--- src/rtl/pipe_hazard_ctrl_if.sv ---
// rtl/pipe_hazard_ctrl_if.sv - decode-side hazard controller interface
interface pipe_hazard_ctrl_if #(
  parameter int CNT_W  = 32,
  parameter int REG_AW = 5
);
  logic              id_valid;
  logic              id_rs1_ena;
  logic [REG_AW-1:0] id_rs1_addr;
  logic              id_rs2_ena;
  logic [REG_AW-1:0] id_rs2_addr;
  logic              id_rd_ena;
  logic [REG_AW-1:0] id_rd_addr;
  logic              id_mem_rd;
  logic              ex_redirect;
  logic              mem_busy;
  logic              pc_stall;
  logic              id_stall;
  logic              ex_bubble;
  logic              id_flush;
  logic              if_kill;
  logic              pipe_hold;
  logic [1:0]        fwd_rs1;
  logic [1:0]        fwd_rs2;
  logic [1:0]        ctrl_state;
  logic [CNT_W-1:0]  stall_cnt;

  modport master (
    output id_valid, id_rs1_ena, id_rs1_addr, id_rs2_ena, id_rs2_addr,
           id_rd_ena, id_rd_addr, id_mem_rd, ex_redirect, mem_busy,
    input  pc_stall, id_stall, ex_bubble, id_flush, if_kill, pipe_hold,
           fwd_rs1, fwd_rs2, ctrl_state, stall_cnt
  );

  modport slave (
    input  id_valid, id_rs1_ena, id_rs1_addr, id_rs2_ena, id_rs2_addr,
           id_rd_ena, id_rd_addr, id_mem_rd, ex_redirect, mem_busy,
    output pc_stall, id_stall, ex_bubble, id_flush, if_kill, pipe_hold,
           fwd_rs1, fwd_rs2, ctrl_state, stall_cnt
  );
endinterface

--- src/rtl/pipe_hazard_ctrl.sv ---
// rtl/pipe_hazard_ctrl.sv - 5-stage pipe scoreboard, interlock, redirect and forwarding control
module pipe_hazard_ctrl #(
  parameter int CNT_W  = 32,
  parameter int REG_AW = 5
) (
  input logic              clk,
  input logic              rst,
  pipe_hazard_ctrl_if.slave bus
);
  typedef struct packed {
    logic              v;
    logic [REG_AW-1:0] rd;
    logic              ld;
  } sb_entry_t;

  typedef enum logic [1:0] {
    RUN      = 2'b00,
    LU_STALL = 2'b01,
    MEM_WAIT = 2'b10,
    FLUSH    = 2'b11
  } state_t;

  sb_entry_t        r_ex, r_mem, r_wb;
  state_t           r_state, w_state_nxt;
  logic [CNT_W-1:0] r_stall_cnt;

  logic w_rs1_ex, w_rs1_mem, w_rs1_wb, w_rs2_ex, w_rs2_mem, w_rs2_wb;
  logic w_lu_haz, w_issue, w_in_flush;
  logic w_pc_stall, w_id_stall, w_ex_bubble, w_id_flush, w_if_kill, w_pipe_hold;
  logic [1:0] w_fwd_rs1, w_fwd_rs2;

  function automatic logic hit(sb_entry_t e, logic ena, logic [REG_AW-1:0] addr);
    return ena & e.v & (e.rd != '0) & (e.rd == addr);
  endfunction

  // A load still in EX has no result yet, so its hit suppresses forwarding entirely.
  function automatic logic [1:0] fwd_sel(logic h_ex, logic h_mem, logic h_wb, logic ex_ld);
    if (h_ex)       return ex_ld ? 2'b00 : 2'b01;
    else if (h_mem) return 2'b10;
    else if (h_wb)  return 2'b11;
    else            return 2'b00;
  endfunction

  assign w_rs1_ex  = hit(r_ex,  bus.id_rs1_ena, bus.id_rs1_addr);
  assign w_rs1_mem = hit(r_mem, bus.id_rs1_ena, bus.id_rs1_addr);
  assign w_rs1_wb  = hit(r_wb,  bus.id_rs1_ena, bus.id_rs1_addr);
  assign w_rs2_ex  = hit(r_ex,  bus.id_rs2_ena, bus.id_rs2_addr);
  assign w_rs2_mem = hit(r_mem, bus.id_rs2_ena, bus.id_rs2_addr);
  assign w_rs2_wb  = hit(r_wb,  bus.id_rs2_ena, bus.id_rs2_addr);

  assign w_lu_haz   = r_ex.ld & (w_rs1_ex | w_rs2_ex);
  assign w_in_flush = (r_state == FLUSH);
  assign w_issue    = bus.id_valid & bus.id_rd_ena & ~w_lu_haz & ~bus.ex_redirect & ~w_in_flush;

  always_comb begin
    w_pc_stall  = 1'b0;
    w_id_stall  = 1'b0;
    w_ex_bubble = 1'b0;
    w_id_flush  = 1'b0;
    w_if_kill   = 1'b0;
    w_pipe_hold = 1'b0;
    w_fwd_rs1   = 2'b00;
    w_fwd_rs2   = 2'b00;
    w_state_nxt = RUN;
    if (rst) begin
      w_fwd_rs1 = fwd_sel(w_rs1_ex, w_rs1_mem, w_rs1_wb, r_ex.ld);
      w_fwd_rs2 = fwd_sel(w_rs2_ex, w_rs2_mem, w_rs2_wb, r_ex.ld);
      if (bus.mem_busy) begin
        w_pipe_hold = 1'b1;
        w_pc_stall  = 1'b1;
        w_id_stall  = 1'b1;
        w_state_nxt = MEM_WAIT;
      end else if (bus.ex_redirect) begin
        w_id_flush  = 1'b1;
        w_ex_bubble = 1'b1;
        w_state_nxt = FLUSH;
      end else if (w_in_flush) begin
        w_if_kill   = 1'b1;
        w_ex_bubble = 1'b1;
        w_state_nxt = w_lu_haz ? LU_STALL : RUN;
      end else if (w_lu_haz) begin
        w_pc_stall  = 1'b1;
        w_id_stall  = 1'b1;
        w_ex_bubble = 1'b1;
        w_state_nxt = LU_STALL;
      end
    end
  end

  always_ff @(posedge clk) begin
    if (!rst) begin
      r_ex        <= '0;
      r_mem       <= '0;
      r_wb        <= '0;
      r_state     <= RUN;
      r_stall_cnt <= '0;
    end else begin
      r_state <= w_state_nxt;
      if (w_id_stall && (r_stall_cnt != '1))
        r_stall_cnt <= r_stall_cnt + {{(CNT_W-1){1'b0}}, 1'b1};
      if (!bus.mem_busy) begin
        r_wb  <= r_mem;
        r_mem <= r_ex;
        r_ex  <= w_issue ? {1'b1, bus.id_rd_addr, bus.id_mem_rd} : '0;
      end
    end
  end

  assign bus.pc_stall   = w_pc_stall;
  assign bus.id_stall   = w_id_stall;
  assign bus.ex_bubble  = w_ex_bubble;
  assign bus.id_flush   = w_id_flush;
  assign bus.if_kill    = w_if_kill;
  assign bus.pipe_hold  = w_pipe_hold;
  assign bus.fwd_rs1    = w_fwd_rs1;
  assign bus.fwd_rs2    = w_fwd_rs2;
  assign bus.ctrl_state = r_state;
  assign bus.stall_cnt  = r_stall_cnt;
endmodule

--- src/flat_wrapper.sv ---
// flat-port wrapper written by rule: the top's interface ports become plain ports
module pipe_hazard_ctrl_flat 
#(
  parameter int CNT_W  = 32,
  parameter int REG_AW = 5
)
  (clk, rst, bus_id_valid, bus_id_rs1_ena, bus_id_rs1_addr, bus_id_rs2_ena, bus_id_rs2_addr, bus_id_rd_ena, bus_id_rd_addr, bus_id_mem_rd, bus_ex_redirect, bus_mem_busy, bus_pc_stall, bus_id_stall, bus_ex_bubble, bus_id_flush, bus_if_kill, bus_pipe_hold, bus_fwd_rs1, bus_fwd_rs2, bus_ctrl_state, bus_stall_cnt);
  pipe_hazard_ctrl_if #(.CNT_W(CNT_W), .REG_AW(REG_AW)) bus_i ();
  input logic clk;
  input logic rst;
  input wire logic [$bits(bus_i.id_valid)-1:0] bus_id_valid;
  input wire logic [$bits(bus_i.id_rs1_ena)-1:0] bus_id_rs1_ena;
  input wire logic [$bits(bus_i.id_rs1_addr)-1:0] bus_id_rs1_addr;
  input wire logic [$bits(bus_i.id_rs2_ena)-1:0] bus_id_rs2_ena;
  input wire logic [$bits(bus_i.id_rs2_addr)-1:0] bus_id_rs2_addr;
  input wire logic [$bits(bus_i.id_rd_ena)-1:0] bus_id_rd_ena;
  input wire logic [$bits(bus_i.id_rd_addr)-1:0] bus_id_rd_addr;
  input wire logic [$bits(bus_i.id_mem_rd)-1:0] bus_id_mem_rd;
  input wire logic [$bits(bus_i.ex_redirect)-1:0] bus_ex_redirect;
  input wire logic [$bits(bus_i.mem_busy)-1:0] bus_mem_busy;
  output wire logic [$bits(bus_i.pc_stall)-1:0] bus_pc_stall;
  output wire logic [$bits(bus_i.id_stall)-1:0] bus_id_stall;
  output wire logic [$bits(bus_i.ex_bubble)-1:0] bus_ex_bubble;
  output wire logic [$bits(bus_i.id_flush)-1:0] bus_id_flush;
  output wire logic [$bits(bus_i.if_kill)-1:0] bus_if_kill;
  output wire logic [$bits(bus_i.pipe_hold)-1:0] bus_pipe_hold;
  output wire logic [$bits(bus_i.fwd_rs1)-1:0] bus_fwd_rs1;
  output wire logic [$bits(bus_i.fwd_rs2)-1:0] bus_fwd_rs2;
  output wire logic [$bits(bus_i.ctrl_state)-1:0] bus_ctrl_state;
  output wire logic [$bits(bus_i.stall_cnt)-1:0] bus_stall_cnt;
  assign bus_i.id_valid = bus_id_valid;
  assign bus_i.id_rs1_ena = bus_id_rs1_ena;
  assign bus_i.id_rs1_addr = bus_id_rs1_addr;
  assign bus_i.id_rs2_ena = bus_id_rs2_ena;
  assign bus_i.id_rs2_addr = bus_id_rs2_addr;
  assign bus_i.id_rd_ena = bus_id_rd_ena;
  assign bus_i.id_rd_addr = bus_id_rd_addr;
  assign bus_i.id_mem_rd = bus_id_mem_rd;
  assign bus_i.ex_redirect = bus_ex_redirect;
  assign bus_i.mem_busy = bus_mem_busy;
  assign bus_pc_stall = bus_i.pc_stall;
  assign bus_id_stall = bus_i.id_stall;
  assign bus_ex_bubble = bus_i.ex_bubble;
  assign bus_id_flush = bus_i.id_flush;
  assign bus_if_kill = bus_i.if_kill;
  assign bus_pipe_hold = bus_i.pipe_hold;
  assign bus_fwd_rs1 = bus_i.fwd_rs1;
  assign bus_fwd_rs2 = bus_i.fwd_rs2;
  assign bus_ctrl_state = bus_i.ctrl_state;
  assign bus_stall_cnt = bus_i.stall_cnt;
  pipe_hazard_ctrl #(.CNT_W(CNT_W), .REG_AW(REG_AW)) u_core (.clk(clk), .rst(rst), .bus(bus_i));
endmodule
--- config.mk ---
export PLATFORM = ihp-sg13g2
export DESIGN_NAME = pipe_hazard_ctrl_flat
export DESIGN_NICKNAME = d
export VERILOG_FILES = /design/src/rtl/pipe_hazard_ctrl_if.sv /design/src/rtl/pipe_hazard_ctrl.sv /design/src/flat_wrapper.sv
export SDC_FILE = /design/constraint.sdc
export NUM_CORES = 1
export LEC_CHECK = 0
export ABC_CLOCK_PERIOD_IN_PS = 1780
export BUFFER_PORTS_ARGS = -buffer_cell sg13g2_buf_1
export CAP_MARGIN = 10
export CORE_UTILIZATION = 25
export CTS_CLUSTER_DIAMETER = 120
export DETAILED_ROUTE_END_ITERATION = 6
export RECOVER_POWER = 50
export SLEW_MARGIN = 20
export SYNTH_ARGS = -nofsm -noshare
export SYNTH_HDL_FRONTEND = slang
export SYNTH_SLANG_ARGS = --single-unit
--- constraint.sdc ---
create_clock -name clk -period 1.78 [get_ports clk]
set_clock_uncertainty 0.05 [all_clocks]
set_input_delay 0.178 -clock clk [delete_from_list [all_inputs] [get_ports clk]]
set_output_delay 0.178 -clock clk [all_outputs]
set_load 0.03 [all_outputs]
==> impl_metrics.yaml, run 1 <==
yosys:
  syn_area_um2: 5860
  synth_cell_type_count: 33
  syn-instance-count: 366
  ys_ff_latch: 53
  synth_ff_type: "dfrbpq_1"
  synth-seq-area-share: 0.443
  ys_warn_count: 1
  syn_avg_cell_area_um2: 16.0
routing:
  wl_um: 12500
  routed-wl-metal4_um: 139
  wl_metal2_um: 6950
  num_vias: 2862
  drt-initial-drc-count: 119
  firstDrtPassIters: 4
  ant_nets: 0
  drc: 0
  metal3RoutedLength_um: 5460
  viasPerCell: 5.54
  post_drt_wl_per_cell_um: 24.3
power_and_ir_drop:
  pwr_density_cell_nw_per_um2: 345
  leakage_uw: 1.01
  ir_worst_vdd_mv: 24.3
critical_path:
  r2r-start: "u_core.r_ex[4]"
  startpoint: "u_core.r_ex[4]"
  arrival_ps: 1410
  crit_type: "register to primary output"
  cp_max_fo: 5
  rrSetupSlack_ps: 170
  cp-start-kind: "register"
  worst_ep_required_time_ps: 1550
  end_kind: "primary output"
clocking:
  cts_max_path_buffers: 2
  cts_buffers: 9
  clock-root-buffer: "buf_8"
  htreeDepth: 3
  clk_pin_slew_ps: 30
  cts_tree: "built"
  clock_sinks: 53
  postCtsHoldBufs: 0
  clk_latency_ps: 180
finish:
  final_cell_count_no_fill: 517
  n_fill_cell: 1596
  n_antenna_cell: 0
  nets: 540
  area_delta_synth_final_pct: 20.5
  drive_above_1_share: 0.0619
run_status:
  status: "complete, no violations"
placement:
  portBuffers: 67
  dp.cells: 501
  dpl.hpwl_um: 10100
  place.gp.congestion: 0.532
floorplanning:
  coreArea_um2: 23100
  num_rows: 40
  die_h_um: 188
  nWellTaps: 0
  die_area_um2: 35400
  die_w_um: 188
  start_util: 0.254
  pin_count: 68
min_path:
  worstHoldStart: "bus_id_rd_addr[4]"
  hold_path_class: "primary input to register"
grt:
  overflow: 0
  grt_util_all_layers: 0.0489
  grt_pass1_wl_um: 19700
  grt_pass1_vias: 2929
  gr-usage-metal4: 0
  grtUsagemetal3: 0.0776
  grt_max_degree: 9
  antenna_found_initial: 0
  grt_use_metal2: 0.123
  grt-busiest-layer: "Metal2"
sta:
  drv_fanout: 0
  setup_viol: 0
  worst_pin_slew_ps: 223
  post-route-period-util: 0.918
  drv_slew: 0
  max_slew_margin: 0.911
  finalHoldViolations: 0
  max_freq_mhz: 612
  finalCriticalPeriod_ps: 1630
  setup_tns_ps: 0
  rsz0062_at_grt: "no"
job:
  drv_cap: 0
[layout by cell type, fill, tap and decap left out, types with 2 or more instances in the layout]
master | synthesis | routed
and2_1 | 23 | 23
inv_1 | 23 | 26
xnor2_1 | 26 | 26
tiehi | 1 | 53
nor3_1 | 8 | 8
nor4_1 | 3 | 3
buf_8 | 1 | 9
or4_1 | 3 | 3
and3_1 | 6 | 6
xor2_1 | 8 | 8
a21oi_1 | 27 | 27
nor4_2 | 6 | 6
dfrbpq_2 | 0 | 3
nor2_1 | 27 | 27
nor3_2 | 2 | 2
mux2_1 | 18 | 18
nand3_1 | 12 | 12
nand2_1 | 46 | 46
or3_2 | 4 | 4
buf_1 | 12 | 96
nand2b_1 | 2 | 2
dfrbpq_1 | 53 | 50
nand4_1 | 13 | 13
and4_1 | 8 | 8
o21ai_1 | 22 | 22
buf_2 | 0 | 4
a21o_1 | 4 | 4
[stage by stage]
| stage | total power, uW | instance area [um^2] | setup slack (ps) | utilization | hold slack, ps |
|---|---|---|---|---|---|
| after floorplan | 1720 | 6240 | 203 | - | 223 |
| after detailed placement | 1770 | 6780 | 96.0 | 0.294 | 253 |
| after global placement | 1760 | 6780 | 147 | 0.294 | 245 |
| after CTS | 2460 | 7010 | 35.1 | 0.304 | 104 |
| final | 2430 | 7060 | 145 | 0.306 | 115 |
| after global routing | 2520 | 7060 | 3.68 | 0.306 | 107 |
[flip-flops by register name (all words and copies together), names as in the netlist]
register               cells
u_core.r_ex                7
u_core.bus.stall_cnt      32
u_core.r_wb                6
u_core.bus.ctrl_state      2
u_core.r_mem               6
[power by group]
| group | internal, uW | switching [uW] |
|---|---|---|
| logic | 41.0 | 86.5 |
| registers | 1620 | 5.79 |
| clock network | 377 | 303 |
| total | 2040 | 396 |
[Yosys cell counts, drive strengths merged (8+ instances only)]
cell type	number	area (um^2)
nand3	12	109
nor4	9	163
and2	23	209
xor2	8	116
inv	23	125
dfrbpq	53	2600
nand4	13	142
a21oi	28	259
nor2	28	207
xnor2	26	377
mux2	18	327
buf	14	156
nand2	46	334
and4	8	116
nor3	10	105
o21ai	22	200
[kinds of logic after synthesis]
group | synth area share
AO/OA/AOI/OAI | 0.0914
XOR/XNOR | 0.0842
buffers and inverters | 0.0480
flip-flops | 0.443
multiplexers | 0.0557
other | 0.00124
AND/OR/NAND/NOR | 0.276
[worst max-delay path, cell delays in order (launching register included)]
cell	delay (ps)
dfrbpq_2	230
xor2_1	130
nor4_2	210
and3_1	210
mux2_1	180
nor2_1	90
buf_1	180
[final cells by class]
type,instances,area (um^2),area share
clock buffers,9,212,0.0301
clock inverters,3,16.3,0.00231
inverters,23,125,0.0177
multi-input cells,275,2970,0.421
flip-flops and latches,53,2600,0.368
tie cells,53,385,0.0545
repair buffers,101,748,0.106
[metal layers]
metal,vias up,share of wire
Metal1,1549,-
Metal2,1287,0.55
Metal3,26,0.44
Metal4,0,0.011
Metal5,-,0
[path summary, 6_finish.rpt]
| check | endpoint | cells past startpoint |
|---|---|---|
| setup / recovery | bus_fwd_rs1[0] | 6 |
| hold / removal | u_core.r_ex[5] | 3 |
| setup reg to reg | u_core.bus.stall_cnt[16] | 7 |
| hold reg to reg | u_core.r_wb[6] | 2 |
[repair_timing]
item,CTS,global route
endpoints found under the setup margin,2,10
resized for setup,1,6
pin swaps,0,5
setup buffers,0,4
Note: power is estimated with default switching activity, not from simulation.
==> inputs of run 2 (changes only) <==
--- a/config.mk
+++ b/config.mk
@@ -5,13 +5,13 @@
 export SDC_FILE = /design/constraint.sdc
 export NUM_CORES = 1
 export LEC_CHECK = 0
-export ABC_CLOCK_PERIOD_IN_PS = 1780
+export ABC_CLOCK_PERIOD_IN_PS = 1700
 export BUFFER_PORTS_ARGS = -buffer_cell sg13g2_buf_1
 export CAP_MARGIN = 10
 export CORE_UTILIZATION = 25
 export CTS_CLUSTER_DIAMETER = 120
 export DETAILED_ROUTE_END_ITERATION = 6
-export RECOVER_POWER = 50
+export SETUP_SLACK_MARGIN = 0.05
 export SLEW_MARGIN = 20
 export SYNTH_ARGS = -nofsm -noshare
 export SYNTH_HDL_FRONTEND = slang
==> constraint.sdc (replaced) <==
create_clock -name clk -period 1.7 [get_ports clk]
set_clock_uncertainty 0.05 [all_clocks]
set_input_delay 0.17 -clock clk [delete_from_list [all_inputs] [get_ports clk]]
set_output_delay 0.17 -clock clk [all_outputs]
set_load 0.03 [all_outputs]
==> run 2 against run 1 <==
  * Hold slack lost 8.6 ps
  * Clock power grew 5.1%
  * Design area grew 3.8%
  * Sequential share of layout area shrank 1.3 points
  * Combinational power grew 14%
  * Wire length grew 3.8%
  * Flip-flop and latch count is the same
  * Count of clock-buffer cells in the layout is the same
  * Cell count grew 3.5%
  * Critical path depth grew 2
==> impl_metrics.yaml, run 2 (synthesis gave the netlist of run 1 again) <==
critical_path:
  path_common_cell: "buf_1"
  cp-start-kind: "register"
  rrSetupSlack_ps: 100
  end_kind: "register"
  r2r-start: "u_core.r_ex[2]"
  crit_type: "register to register"
  rr_endpoint: "u_core.bus.stall_cnt[13]"
  reg2reg_depth: 8
  worstPathCellList: "xor2_1 > nor4_2 > buf_1 > a221oi_1 > or4_1 > buf_1 > nor3_2 > mux2_1"
  slowest_stage: "or4_1"
  worst_ep_required_time_ps: 1710
  arrival_ps: 1610
  cp_max_fo: 5
  max_stage_delay_ps: 320
clocking:
  cts_buffers: 9
  clock_sinks: 53
  clock-root-buffer: "buf_8"
  cts_max_path_buffers: 2
  htreeDepth: 3
  clk_pin_slew_ps: 30
  cts_tree: "built"
  clk_latency_ps: 180
  postCtsHoldBufs: 0
min_path:
  worstHoldStart: "bus_id_rd_addr[3]"
  hold_path_class: "primary input to register"
  hold-path-cell-count: 3
  holdPathEnd: "u_core.r_ex[4]"
placement:
  dp_worst_setup_slack_ps: 7.79
  portBuffers: 67
  dpl.hpwl_um: 10400
  place.gp.congestion: 0.533
routing:
  post_drt_wl_per_cell_um: 24.3
  drc: 0
  viasPerCell: 5.50
  drt-initial-drc-count: 113
  dr.max_layer_used: "Metal4"
  ant_nets: 0
  num_vias: 2945
  metal3RoutedLength_um: 5640
  wl_um: 13000
  firstDrtPassIters: 4
  routed-wl-metal4_um: 244
  wl_metal2_um: 7140
sta:
  drv_slew: 0
  max_freq_mhz: 627
  setup_slack_ps: 104
  holdWs_ps: 106
  max_slew_margin: 0.902
  setup_viol: 0
  setup_tns_ps: 0
  post-route-period-util: 0.939
  worst_pin_slew_ps: 246
  rsz0062_at_grt: "yes"
  drv_fanout: 0
  finalCriticalPeriod_ps: 1600
  finalHoldViolations: 0
floorplanning:
  coreArea_um2: 23100
  die_h_um: 188
  die_area_um2: 35400
  die_w_um: 188
  num_rows: 40
  pin_count: 68
  nWellTaps: 0
  start_util: 0.254
grt:
  grt_max_degree: 9
  grt_pass1_vias: 2990
  grt_util_all_layers: 0.0491
  antenna_found_initial: 0
  grt_pass1_wl_um: 20000
  overflow: 0
power_and_ir_drop:
  pwr_density_cell_nw_per_um2: 350
  leakage_uw: 1.00
  ir_worst_vdd_mv: 5.00
  finalPower_uw: 2570
finish:
  nets: 558
  final_cell_mix: "103 x buf_1, 53 x tiehi, 48 x dfrbpq_1"
  fin_util: 0.317
  drive_above_1_share: 0.0972
  n_fill_cell: 1575
  area_delta_synth_final_pct: 25.1
  n_antenna_cell: 0
  largest_reg_flops: 32
  layout_commonest_cell: "buf_1"
job:
  drv_cap: 0
run_status:
  status: "complete, no violations"
-- run 2: cell types whose count changed in the layout (fill, tap and decap cells not counted), sizes merged --
cell	previous run	this run
buf	110	128
-- run 2: per-stage QoR --
| step | instances | cell area (um^2) |
|---|---|---|
| 2_1_floorplan | 418 | 6240 |
| 3_3_place_gp | 502 | 6800 |
| 3_5_place_dp | 502 | 6800 |
| 4_1_cts | 517 | 7070 |
| 5_1_grt | 535 | 7330 |
| 6_report | 535 | 7330 |
-- run 2: how the worst max path moves through the flow --
stage                                        from  cells after the start                  endpoint  slack (ps)
after floorplan           u_core.bus.stall_cnt[9]                      8  u_core.bus.stall_cnt[14]         120
after global placement         bus_id_rs2_addr[4]                      9  u_core.bus.stall_cnt[28]          50
after detailed placement       bus_id_rs1_addr[0]                      9  u_core.bus.stall_cnt[28]           8
after CTS                          u_core.r_ex[4]                      8  u_core.bus.stall_cnt[11]          50
after global routing               u_core.r_ex[1]                      8            u_core.r_ex[1]           4
final                              u_core.r_ex[2]                      8  u_core.bus.stall_cnt[13]         100
-- run 2: power by group --
part	internal (uW)	switching, uW
clock	395	321
sequential	1700	5.72
combinational	51.1	95.1
total	2140	422
-- run 2: cell type report --
class	count	area (um^2)	area share
Inverter	23	125	0.0171
Tie cell	53	385	0.0525
Sequential cell	53	2610	0.356
Timing Repair Buffer	119	985	0.134
Multi-Input combinational cell	275	3000	0.409
Clock buffer	9	212	0.0290
Clock inverter	3	16.3	0.00223
-- run 2: routing by layer --
layer | track usage | vias to the layer above
Metal5 | 0 | -
Metal1 | - | 1584
Metal3 | 0.0778 | 36
Metal2 | 0.122 | 1325
Metal4 | 0.00126 | 0
-- run 2: timing repair --
item                                    CTS  global route
hold endpoints to repair                  0             0
resized for setup                         9            24
pin swaps                                 2            16
setup buffers                             3            18
endpoints found under the setup margin    7            34
-- run 2: critical path: cells and delay by family (launching register included) --
kind	cells	cell delay, ps
flip-flops	1	210
XOR/XNOR	1	120
AND/OR/NAND/NOR	3	600
multiplexers	1	170
AO/OA/AOI/OAI	1	100
buffers and inverters	2	240
==> inputs of run 3 (changes only) <==
--- a/config.mk
+++ b/config.mk
@@ -11,6 +11,7 @@
 export CORE_UTILIZATION = 25
 export CTS_CLUSTER_DIAMETER = 120
 export DETAILED_ROUTE_END_ITERATION = 6
+export PLACE_DENSITY = 0.4
 export SETUP_SLACK_MARGIN = 0.05
 export SLEW_MARGIN = 20
 export SYNTH_ARGS = -nofsm -noshare
==> run 3 against run 2 <==
  * Register-to-register slack about the same
  * Clock power increased by 0.8%
  * Hold slack improved by 2.6 ps
  * Setup slack got worse by 4.3 ps
  * Utilization rose by 0.72 points
  * Combinational power up 8%
  * First-iteration DRC count up 22%
  * Global-route usage rose by 0.31 points
  * Sequential power hardly changed
  * Highest routed layer unchanged
==> impl_metrics.yaml, run 3 (synthesis gave the netlist of run 1 again) <==
sta:
  finalCriticalPeriod_ps: 1600
  holdWs_ps: 109
  drv_slew: 0
  setup_tns_ps: 0
  setup_slack_ps: 100
  worst_pin_slew_ps: 275
  post-route-period-util: 0.941
  rsz0062_at_grt: "yes"
  max_freq_mhz: 625
  setup_viol: 0
  drv_fanout: 0
  max_slew_margin: 0.890
  finalHoldViolations: 0
routing:
  ant_nets: 0
  metal3RoutedLength_um: 5890
  post_drt_wl_per_cell_um: 24.9
  viasPerCell: 5.41
  drt-initial-drc-count: 138
  routed-wl-metal4_um: 40
  drc: 0
  firstDrtPassIters: 4
  num_vias: 2961
  wl_metal2_um: 7680
  wl_um: 13600
critical_path:
  rr_endpoint: "u_core.bus.stall_cnt[16]"
  crit_type: "register to register"
  cp-start-kind: "register"
  cp_max_fo: 5
  rrSetupSlack_ps: 100
  reg2reg_depth: 8
  arrival_ps: 1610
  worst_ep_required_time_ps: 1710
  end_kind: "register"
  r2r-start: "u_core.r_ex[4]"
power_and_ir_drop:
  clockPowerShare: 0.280
  combPwrFrac: 0.061
  power.internal_uw: 2150
  netSwitchingFraction: 0.167
  pwr_density_cell_nw_per_um2: 345
  leakage_uw: 0.997
  p_seq_frac: 0.659
  p_sw_uw: 430
  ir_worst_vdd_mv: 4.31
finish:
  n_fill_cell: 1558
  layout_commonest_cell: "buf_1"
  drive_above_1_share: 0.106
  final_cell_count_no_fill: 547
  n_antenna_cell: 0
  fin_util: 0.325
  final_cell_mix: "111 x buf_1, 53 x tiehi, 49 x dfrbpq_1"
  largest_reg_flops: 32
  nets: 570
  area_delta_synth_final_pct: 27.9
floorplanning:
  pin_count: 68
  die_h_um: 188
  start_util: 0.254
  die_area_um2: 35400
  nWellTaps: 0
  num_rows: 40
  coreArea_um2: 23100
  die_w_um: 188
job:
  drv_cap: 0
run_status:
  status: "complete, no violations"
grt:
  grt_pass1_wl_um: 21000
  grt_max_degree: 9
  grt_util_all_layers: 0.0522
  overflow: 0
  antenna_found_initial: 0
  grt_pass1_vias: 3050
placement:
  place.gp.congestion: 0.502
  dp_worst_setup_slack_ps: 28.7
  dp.cells: 515
  portBuffers: 67
  dpl.hpwl_um: 10800
min_path:
  hold-path-cell-count: 3
  holdPathEnd: "u_core.r_ex[2]"
  hold_path_class: "primary input to register"
  worstHoldStart: "bus_id_rd_addr[1]"
clocking:
  clk_pin_slew_ps: 30
  htreeDepth: 3
  clock_sinks: 53
  clk_latency_ps: 180
  cts_max_path_buffers: 2
  cts_buffers: 9
  postCtsHoldBufs: 0
  cts_tree: "built"
  clock-root-buffer: "buf_8"
[run 3: cell type report]
type | count | area [um^2] | area share
inverter | 23 | 125 | 0.0167
timing repair buffer | 131 | 1130 | 0.151
clock buffer | 9 | 212 | 0.0283
clock inverter | 3 | 16.3 | 0.00218
tie | 53 | 385 | 0.0513
multi-input combinational | 275 | 3020 | 0.403
sequential | 53 | 2600 | 0.347
[run 3: layer usage]
layer	global-route usage	up-vias	share of wire
Metal1	-	1615	-
Metal2	0.130	1328	0.56
Metal5	0	-	0
Metal3	0.0840	18	0.43
Metal4	0	0	0.0029
[run 3: worst max path at each step]
stage	startpoint	end	slack [ps]	cells after the start
3_3_place_gp	u_core.r_ex[3]	u_core.r_ex[3]	50	8
6_report	u_core.r_ex[4]	u_core.bus.stall_cnt[16]	100	8
2_1_floorplan	u_core.bus.stall_cnt[9]	u_core.bus.stall_cnt[14]	120	8
4_1_cts	u_core.r_ex[5]	bus_id_stall	50	8
5_1_grt	u_core.r_ex[4]	u_core.bus.stall_cnt[19]	-30	8
3_5_place_dp	u_core.r_ex[4]	u_core.bus.stall_cnt[10]	30	8
[run 3: what timing repair did]
action / 4_1_cts / 5_1_grt
endpoints found under the setup margin: 9 / 37
resized for setup: 7 / 32
setup buffers: 4 / 16
gates cloned: 0 / 0
pin swaps: 1 / 15
[run 3: worst max-delay path: stages, from the launching register on]
cell and delay (ps):
dfrbpq_2 220, xor2_1 130, nor4_2 170, a221oi_1 180, or4_1 270, buf_2 100, buf_8 80, nor4_2 110
mux2_1 190
[run 3: power groups by stage]
stage               logic (uW)  registers, uW  clock network [uW]
global route               175           1700                 797
finish                     157           1700                 723
CTS                        139           1700                 754
floorplan                 77.2           1720                   0
global placement           135           1720                   0
detailed placement         137           1720                   0
[run 3: stage by stage]
step	area (um^2)	total power (uW)
after floorplan	6240	1800
after global placement	6910	1850
after detailed placement	6910	1850
after CTS	7190	2590
after global routing	7490	2670
final	7490	2580
